### src/rtl/button_debounce_in.sv
// Conditions a raw pushbutton pin into a debounced level, press/release pulses and
// an enable-gated toggle; everything downstream of the synchronizer is clean and synchronous.
module button_debounce_in #(
    parameter int DEBOUNCE_CYCLES = 16,
    parameter int CNT_WIDTH       = 5,
    parameter bit ACTIVE_LOW      = 1'b1
) (
`ifdef PWR_PINS
    input  logic VDD,
    input  logic GND,
`endif
    input  logic clk_i,
    input  logic rst_i,
    input  logic btn_i,
    input  logic en_i,
    output logic level_o,
    output logic press_o,
    output logic release_o,
    output logic toggle_o
);

    localparam logic [CNT_WIDTH-1:0] CNT_LAST = CNT_WIDTH'(DEBOUNCE_CYCLES - 1);

    logic                 pin_norm;
    logic                 sync1;
    logic                 sync2;
    logic [CNT_WIDTH-1:0] cnt;
    logic                 level_q;
    logic                 press_q;
    logic                 rel_q;
    logic                 toggle_q;
    logic                 differ;
    logic                 accept;

    // Polarity is folded in ahead of the synchronizer so every later stage sees 1 = pressed.
    assign pin_norm = btn_i ^ ACTIVE_LOW;

    always_ff @(posedge clk_i or posedge rst_i) begin
        if (rst_i) begin
            sync1 <= 1'b0;
            sync2 <= 1'b0;
        end else begin
            sync1 <= pin_norm;
            sync2 <= sync1;
        end
    end

    assign differ = (sync2 != level_q);
    assign accept = differ && (cnt == CNT_LAST);

    // Any return to the stable level clears the count, so only an unbroken run qualifies.
    always_ff @(posedge clk_i or posedge rst_i) begin
        if (rst_i) begin
            cnt <= '0;
        end else if (!differ || accept) begin
            cnt <= '0;
        end else begin
            cnt <= cnt + 1'b1;
        end
    end

    always_ff @(posedge clk_i or posedge rst_i) begin
        if (rst_i) begin
            level_q  <= 1'b0;
            press_q  <= 1'b0;
            rel_q    <= 1'b0;
            toggle_q <= 1'b0;
        end else begin
            press_q <= accept && sync2;
            rel_q   <= accept && !sync2;
            if (accept) begin
                level_q <= sync2;
            end
            if (accept && sync2 && en_i) begin
                toggle_q <= ~toggle_q;
            end
        end
    end

    assign level_o   = level_q;
    assign press_o   = press_q;
    assign release_o = rel_q;
    assign toggle_o  = toggle_q;

endmodule

### config.mk
export PLATFORM = asap7
export DESIGN_NAME = button_debounce_in
export DESIGN_NICKNAME = d
export VERILOG_FILES = /design/src/rtl/button_debounce_in.sv
export SDC_FILE = /design/constraint.sdc
export NUM_CORES = 1
export LEC_CHECK = 0
export BUFFER_PORTS_ARGS = -buffer_cell BUFx2_ASAP7_75t_R
export CORE_AREA = 1 1 5.1 5.3
export CORNER = BC
export CTS_CLUSTER_SIZE = 40
export DETAILED_ROUTE_END_ITERATION = 16
export DIE_AREA = 0 0 6.1 6.3
export GPL_TIMING_DRIVEN = 0
export PLACE_DENSITY = 0.6
export SYNTH_ARGS = -nofsm -noshare
export SYNTH_HDL_FRONTEND = slang
export SYNTH_SLANG_ARGS = --single-unit
### constraint.sdc
# times in ps, capacitances in fF
create_clock -name clk_i -period 200 [get_ports clk_i]
set_clock_uncertainty 20 [all_clocks]
set_input_delay 40 -clock clk_i [delete_from_list [all_inputs] [get_ports clk_i]]
set_output_delay 40 -clock clk_i [all_outputs]
set_load 2 [all_outputs]
; Word level (Yosys, flattened, before mapping)
; Index checks and enable logic that the tools add are counted.
[op_classes]
div = 0
n_reduce_logical = 7
n_mul = 0
magnitude_cmp = 0
shift = 0
bitwise_logic = 2
n_addsub = 1
n_mux = 1
n_eq_ne = 2
[ops]
columns = op, count
row1 = adder 5 x 1 -> 5 bit (second input constant), 1
row2 = equality test 5 x 4 -> 1 bit (second input constant), 1
row3 = 2-to-1 mux 5 bit, 1
row4 = logical AND 1 bit, 4
row5 = zero test 1 bit, 2
row6 = NOT 1 bit, 2
row7 = logical OR 1 bit, 1
row8 = != test 1 bit, 1
[totals]
memories = 0
romBits = 0
out_inout_bits = 4
ram_bits = 0
input_bits = 4
latchBits = 0
register_bits = 11
wordCells = 20

; Logic depth before layout (Yosys ltp)
; Gate-level depths: netlist of run 1.
[depth]
depth_word = 4
depth_mapped = 3
mapped_depth_nobuf = 3

; Worst setup path before layout of run 1
; No wires, ideal clock.
[synth_path]
path_type = reg-to-reg
startpoint = register cnt[0]
endpoint = register toggle_q, in the netlist toggle_o
t_required_ps = 164.7
setup_slack_ps = 29.3
path_stages_with_launch = 4
period_less_slack_ps = 170.7
t_arrival_ps = 135.3
path_cell_list = DFFASRHQNx1 OR4x1 OR5x1 XNOR2x1
[synth_via]
elab_chain_len = 4
[synth_rtl]
columns = item, line_no
row1 = start: declaration, 27  ; logic [CNT_WIDTH-1:0] cnt;
row2 = start signal: assignment, 58  ; cnt <= cnt + 1'b1;
row3 = equality test 5 x 4 -> 1 bit, 49  ; assign accept = differ && (cnt == CNT_LAST);
row4 = logical AND 1 bit, 49
row5 = logical AND 1 bit (2 in series), 74  ; if (accept && sync2 && en_i) begin
row6 = end signal: assignment, 75  ; toggle_q <= ~toggle_q;
row7 = end: declaration, 31  ; logic toggle_q;
; Every way passes these cells.
; A chain may end at the register's enable or synchronous reset.

; Worst setup path in the final report of run 1
; Same ends and word-level chain as after synthesis.

==> flow_summary.ini, run 1 <==
[outcome]
status = completed

[synth]
synth_area_per_cell_sq_um = 0.164
synth_area_sq_um = 6.55
synthDistinctLibCells = 14
yosysWarnings = 1
synth_comb_area_leader = simple AND/OR/NAND/NOR gates
synth_xor_area_share_pct = 7.57
synth_fa_ha_area_share_pct = 0
synth_seq_cells = 11
synth-compound-area-share_pct = 3.34
synthCells = 40
seq_area_frac_synth_pct = 63.7
synthSimpleGateAreaFrac_pct = 18.0

[sta]
finalSetupViolCount = 0
max_freq_mhz = 5600
min_period_ps = 179
whs_ps = 2.23
tns_ps = 0
final_hold_viol_count = 0
slew_headroom_pct = 79.8
rsz0062_at_grt = no
fin_crit_sh_pct = 89.3
worstMarginPinSlew_ps = 64.6
slew_violations = 0

[floorplan]
fp-row-count = 15
die_w_um = 6.10
ios = 8
initial_utilization_pct = 39.9
die_height_um = 6.30
core_sq_um = 16.4
die_area_sq_um = 38.4

[final_layout]
drive_above_1_share_pct = 27.4
nFillCells = 93
multi_input_area_sq_um = 1.90
synthToLayoutAreaGrowth_pct = 33.4
nNetsFinal = 67
register_area_sq_um = 4.17
diodes = 0

[clock_tree]
postCtsHoldBufs = 1
clock-sinks = 11
cts_root_buf = BUFx2
numCtsBuffers = 3
postCtsSetupRepairBufs = 0
clk_latency_ps = 29
clock_path_buffers = 2
cts.repair.resized = 0
h-tree-depth = 1
cts_tree = done
clkTransAtPathRegs_ps = 15

[grt]
grtUsageTotal_pct = 3.11
grt_pass1_vias = 384
overflow = 0
grt_max_degree = 12
grt_pass1_wl_um = 146

[routing]
ant_nets = 0
wl_um = 83
routed-via-count = 403
dr.first_iter.drc_count = 7
vias_per_cell = 4.38
firstDrtPassIters = 2
wire_per_inst_um = 0.902
route.detailed.drc = 0

[power]
irDropWorstVdd_mv = 2.92
p_leak_nw = 3.37
power_density_nw_per_um2 = 14600

[worst_setup_path]
worstSetupPathType = reg -> reg
arrival_ps = 174
cp_cell_sequence = OR4x1, OR5x1, XNOR2x1
slowest_stage = DFFASRHQNx1
r2r-end = toggle_o$_DFFE_PP0P_
cp_num_cells = 3
slowest_delay_ps = 55
r2r-start = cnt[0]$_DFF_PP0_
critPathBufInv = 0
endpoint_kind = flip-flop
startpoint_type = flip-flop
reg2reg_depth = 3
worstPathRequired_ps = 196
crit_fanout = 5
r2r_setup_slack_ps = 21
crit_family = simple AND/OR/NAND/NOR gates

[worst_hold_path]
hold_class = in -> async

[place]
place_hpwl_um = 64.8
place.port_buffers = 7
place.gp.congestion = 0.466

[flow_run]
cap_violations = 0
synthesized netlist by cell type, drive strengths merged:
library cell  count  share of area [%]
OR5               1                1.8
DFFASRHQN        11                 64
OA21              1                1.6
OR4               1                1.6
XNOR2             1                2.7
NOR2              1                1.3
INV              10                6.7
TIEHI             1               0.67
OR3               2                2.7
OAI21             1                1.8
XOR2              2                4.9
AND3              5                6.7
NAND2             1                1.3
AND2              2                2.7
per-stage QoR:
| step | utilization, % | std cells | worst slack [ps] | power (mW) | area, sq um |
|---|---|---|---|---|---|
| floorplan | - | 50 | 29.3 | 0.0720 | 6.98 |
| global placement | 51.0 | 87 | 24.8 | 0.0746 | 8.37 |
| detailed placement | 51.0 | 87 | 24.4 | 0.0747 | 8.37 |
| CTS | 53.2 | 92 | 21.4 | 0.128 | 8.73 |
| global route | 53.2 | 92 | 17.9 | 0.131 | 8.73 |
| finish | 53.2 | 92 | 21.5 | 0.127 | 8.73 |
placed cells by master, fill, tap and decap left out, drive strengths merged, types with 2 or more instances in the layout:
cell type	Yosys	layout
AND2	2	2
AND3	5	5
BUF	0	12
DFFASRHQN	11	11
INV	10	10
OR3	2	2
TIEHI	1	11
XOR2	2	2
layout make-up:
class / instances / share of cell area [%]
clock buffer: 4 / 3.34
inverter: 10 / 5.01
multi-input combinational: 18 / 21.7
sequential: 11 / 47.7
tap: 30 / 10.0
tie: 11 / 5.51
timing repair buffer: 8 / 6.68
report_power, final:
part	switching [mW]	internal, mW
Combinational	0.00686	0.00655
Clock	0.0270	0.0265
Sequential	0.00336	0.0570
layer usage:
layer  track usage (%)  up-vias  routed length [um]
M7                   0        -                   0
M6                   0        0                   0
M5                1.96        0                   3
M4                2.29        6                  10
M3                5.61       26                  40
M2                5.65      216                  28
M1                   -      155                   -
worst register-to-register path, delay by kind of cell (launching register included):
kind          cells  stage delay [ps]
flops             1               55
xor+xnor          1               10
simple gates      2               81
cell families after synthesis:
group	count (synthesis)
flip-flops	11
buffers and inverters	10
XOR/XNOR	3
AND/OR/NAND/NOR	13
AO/OA/AOI/OAI	2
other	1
sequential cells by signal, summed over array words and instances (netlist names):
signal and count:
press_o 1, sync1 1, level_o 1, release_o 1
sync2 1, cnt 5, toggle_o 1
worst max path at each step:
stage	endpoint	start
after global placement	toggle_o$_DFFE_PP0P_	cnt[0]$_DFF_PP0_
after CTS	toggle_o$_DFFE_PP0P_	cnt[0]$_DFF_PP0_
after global routing	toggle_o$_DFFE_PP0P_	cnt[0]$_DFF_PP0_
after detailed placement	toggle_o$_DFFE_PP0P_	cnt[0]$_DFF_PP0_
final	toggle_o$_DFFE_PP0P_	cnt[0]$_DFF_PP0_
after floorplan	toggle_o$_DFFE_PP0P_	cnt[0]$_DFF_PP0_
(Power assumes the default switching activity.)
==> run 2: changes to the inputs <==
Settings changed: ABC_AREA from default to 1, MAX_ROUTING_LAYER from default to M5, PLACE_DENSITY 0.6 to 0.68.
==> flow_summary.ini, run 2 <==
[outcome]
status = completed

[routing]
routed-via-count = 448
dr.first_iter.drc_count = 5
route.detailed.drc = 0
wl_um = 98
vias_per_cell = 4.44
firstDrtPassIters = 2
wire_per_inst_um = 0.970
ant_nets = 0

[worst_setup_path]
endpoint_kind = flip-flop
worstPathRequired_ps = 197
critPathBufInv = 1
crit_family = simple AND/OR/NAND/NOR gates
cp_cell_sequence = NOR2x2, NAND2x2, INVx2, NAND3x1, OAI21x1, NAND2x1
slowest_delay_ps = 51
worstSetupPathType = reg -> reg
r2r-start = cnt[0]$_DFF_PP0_
r2r_setup_slack_ps = 25
startpoint_type = flip-flop
slowest_stage = DFFASRHQNx1
crit_fanout = 6
reg2reg_depth = 6
arrival_ps = 172
r2r-end = toggle_o$_DFFE_PP0P_

[synth]
yosys.area.top_type = DFFASRHQNx1
synth_area_sq_um = 7.71
yosys-top-cells-area = DFFASRHQNx1 (54%), INVx1 (6.2%), NAND2x1 (4.5%)
synthCells = 49
synthDistinctLibCells = 18
synthTopCellsByCount = DFFASRHQNx1 (11), INVx1 (11), NAND2x1 (4)
async_flop_share_pct = 100
yosysWarnings = 1
synth_top_area_share_pct = 54.1
seq_area_frac_synth_pct = 54.1
synth_seq_cells = 11
synth_area_per_cell_sq_um = 0.157
synth_flop_cell = DFFASRHQNx1

[place]
place.port_buffers = 7
dpl_cell_area_sq_um = 9.54
place_hpwl_um = 73.5
place.gp.congestion = 0.495

[sta]
finalSetupViolCount = 0
final_hold_viol_count = 0
min_period_ps = 175
slew_violations = 0
rsz0062_at_grt = no
worstMarginPinSlew_ps = 67.8
slew_headroom_pct = 78.8
tns_ps = 0
max_freq_mhz = 5730
fin_crit_sh_pct = 87.3

[final_layout]
diodes = 0
final_common_cell = BUFx2
top_register = cnt
nNetsFinal = 76
synthToLayoutAreaGrowth_pct = 28.4
final_cell_area_sq_um = 9.90
register_area_sq_um = 4.17
largest_reg_flops = 5
multi_input_area_sq_um = 2.96
fin_util_pct = 60.4
nFillCells = 90
layout_common_cells = BUFx2 (12), INVx1 (11), DFFASRHQNx1 (11), TIEHIx1 (11), NAND2x1 (4)
drive_above_1_share_pct = 33.8

[floorplan]
die_height_um = 6.30
fp-row-count = 15
die_area_sq_um = 38.4
ios = 8
core_sq_um = 16.4
initial_utilization_pct = 47.0
die_w_um = 6.10

[clock_tree]
clkTransAtPathRegs_ps = 15
clock-sinks = 11
postCtsSetupRepairBufs = 0
clk_latency_ps = 29
h-tree-depth = 1
cts_tree = done
clock_path_buffers = 2
postCtsHoldBufs = 1
cts.repair.resized = 0
cts_root_buf = BUFx2
numCtsBuffers = 3

[power]
irDropWorstVdd_mv = 2.88
power_mw = 0.126
power_density_nw_per_um2 = 12700
p_leak_nw = 4.09

[grt]
overflow = 0
grtUsageTotal_pct = 4.53
grt_max_degree = 12
grt_pass1_vias = 408
grt_pass1_wl_um = 164

[flow_run]
cap_violations = 0

[worst_hold_path]
hold_class = in -> async
-- run 2: cell types whose count changed after synthesis, sizes merged, moves of 2 or more --
| cell | previous run | this run |
|---|---|---|
| OA211 | 0 | 2 |
| OR3 | 2 | 0 |
| NOR2 | 1 | 4 |
| NAND2 | 1 | 6 |
| AND3 | 5 | 3 |
| INV | 10 | 12 |
| NAND3 | 0 | 2 |
-- run 2: kinds of logic after synthesis --
logic type	synth area share, %
AOI/OAI and AO/OA	6.99
buffers and inverters	6.99
DFF	54.1
other	0.567
and+or+nand+nor	27.2
xor gates and xnor gates	4.16
-- run 2: area by class of cell --
cell class | instances | share of cell area (%)
clock buffer | 4 | 2.95
tap | 30 | 8.84
multi-input combinational | 25 | 29.9
inverter | 12 | 5.45
timing repair buffer | 8 | 5.89
tie | 11 | 4.86
sequential | 11 | 42.1
-- run 2: stage by stage --
step / setup WS, ps / hold slack (ps) / instances
global route: 20.0 / 2.89 / 101
floorplan: 35.0 / 10.8 / 59
global placement: 28.3 / 11.6 / 96
finish: 25.4 / 3.03 / 101
CTS: 25.3 / 2.87 / 101
detailed placement: 27.1 / 12.2 / 96
-- run 2: worst max path at each step --
stage                                 from                   end  slack [ps]  cells after the start
after floorplan            sync2$_DFF_PP0_  toggle_o$_DFFE_PP0P_          35                      5
after global placement    cnt[0]$_DFF_PP0_  toggle_o$_DFFE_PP0P_          28                      6
after detailed placement  cnt[0]$_DFF_PP0_  toggle_o$_DFFE_PP0P_          27                      6
after CTS                 cnt[0]$_DFF_PP0_  toggle_o$_DFFE_PP0P_          25                      6
after global routing      cnt[0]$_DFF_PP0_  toggle_o$_DFFE_PP0P_          20                      6
final                     cnt[0]$_DFF_PP0_  toggle_o$_DFFE_PP0P_          25                      6
-- run 2: power by group --
part / internal (mW) / switching (mW)
logic: 0.00624 / 0.00879
registers: 0.0543 / 0.00287
clock network: 0.0265 / 0.0270
total: 0.0870 / 0.0387
-- run 2: per-layer routing --
metal	up-vias	GRT usage, %	wire length (um)
M1	178	-	-
M5	0	2.18	4
M4	9	1.95	8
M2	246	7.23	39
M7	-	-	0
M3	15	6.02	45
M6	0	-	0
==> run 3: changes to the inputs <==
Settings changed: CTS_BUF_LIST from default to BUFx16f_ASAP7_75t_R, SLEW_MARGIN from default to 20.
==> flow_summary.ini, run 3 (synthesis results as in run 2) <==
[floorplan]
die_area_sq_um = 38.4
fp-row-count = 15
ios = 8
core_sq_um = 16.4
die_height_um = 6.30
die_w_um = 6.10
initial_utilization_pct = 47.0

[worst_setup_path]
r2r-start = cnt[0]$_DFF_PP0_
crit_start = cnt[0]$_DFF_PP0_
crit_fanout = 6
worstPathRequired_ps = 193
worstSetupPathType = reg -> reg
endpoint_kind = flip-flop
arrival_ps = 168
startpoint_type = flip-flop

[clock_tree]
postCtsSetupRepairBufs = 0
cts_root_buf = BUFx16f
cts_tree = done
postCtsHoldBufs = 1
clock_path_buffers = 2
clock-sinks = 11
h-tree-depth = 1
cts.repair.resized = 0
clkTransAtPathRegs_ps = 6
numCtsBuffers = 3
clk_latency_ps = 27

[grt]
grt_pass1_vias = 412
overflow = 0
grt_max_degree = 12
grtUsageTotal_pct = 5.11
grt_pass1_wl_um = 177

[place]
place.gp.congestion = 0.495
place.port_buffers = 7
place_hpwl_um = 73.5
dp_cells = 96
pre_cts_ws_ps = 27.1

[sta]
setup_ws_ps = 25.3
tns_ps = 0
max_freq_mhz = 5720
slew_headroom_pct = 79.6
rsz0062_at_grt = no
finalSetupViolCount = 0
fin_crit_sh_pct = 87.4
worstMarginPinSlew_ps = 65.3
min_period_ps = 175
final_hold_viol_count = 0
slew_violations = 0

[power]
p_leak_nw = 4.91
power_density_nw_per_um2 = 23600
irDropWorstVdd_mv = 6.64
power_mw = 0.250

[outcome]
status = completed

[final_layout]
final_common_cell = INVx1
layout.cells.non_filler = 101
drive_above_1_share_pct = 32.4
nNetsFinal = 76
diodes = 0
largest_reg_flops = 5
synthToLayoutAreaGrowth_pct = 37.6
layout_common_cells = INVx1 (12), DFFASRHQNx1 (11), TIEHIx1 (11)
top_register = cnt

[routing]
routed-via-count = 438
ant_nets = 0
route.detailed.drc = 0
wl_um = 102
dr.first_iter.drc_count = 5
vias_per_cell = 4.34
wire_per_inst_um = 1.01
firstDrtPassIters = 2

[flow_run]
cap_violations = 0

[worst_hold_path]
hold_class = in -> async
==> run 3: layout make-up <==
| type | instances | area [sq um] |
|---|---|---|
| Sequential cell | 11 | 4.17 |
| Inverter | 12 | 0.539 |
| Multi-Input combinational cell | 25 | 2.96 |
| Tap cell | 30 | 0.875 |
| Fill cell | 86 | 5.79 |
| Timing Repair Buffer | 8 | 0.583 |
| Tie cell | 11 | 0.481 |
| Clock inverter | 1 | 0.0437 |
| Clock buffer | 3 | 0.962 |
==> run 3: final timing paths <==
path	to	slack, ps	cells past startpoint
max	toggle_o$_DFFE_PP0P_	25	6
max in group asynchronous	cnt[3]$_DFF_PP0_	141	2
min in group clk_i	sync1$_DFF_PP0_	8	3
min reg2reg	sync2$_DFF_PP0_	12	1
max reg2reg	toggle_o$_DFFE_PP0P_	25	6
min	press_o$_DFF_PP0_	7	2
==> run 3: worst max-delay path, stage by stage, from the launching register on <==
cell and delay (ps):
DFFASRHQNx1 49, NOR2x2 19, NAND2x2 21, INVx2 11
NAND3x1 19, OAI21x1 10, NAND2x1 11
==> run 3: routing by layer <==
metal,routed length (um),share of wire [%],track usage [%],vias to the layer above
M1,-,-,-,178
M2,39,38,7.53,235
M3,49,48,6.92,17
M4,9,8.8,2.64,8
M5,4,3.9,2.50,0
M6,0,0,-,0
M7,0,0,-,-
==> run 3: stage by stage <==
step / cell area [sq um] / utilization, % / hold WS (ps)
finish: 10.6 / 64.7 / 6.75
global route: 10.6 / 64.7 / 7.61
CTS: 10.6 / 64.7 / 7.38
detailed placement: 9.54 / 58.1 / 12.2
global placement: 9.54 / 58.1 / 11.6
floorplan: 8.15 / - / 10.8
==> run 3: report_power, final <==
part           switching, mW  internal, mW
registers            0.00290        0.0549
clock network         0.0397         0.137
logic                0.00879       0.00625
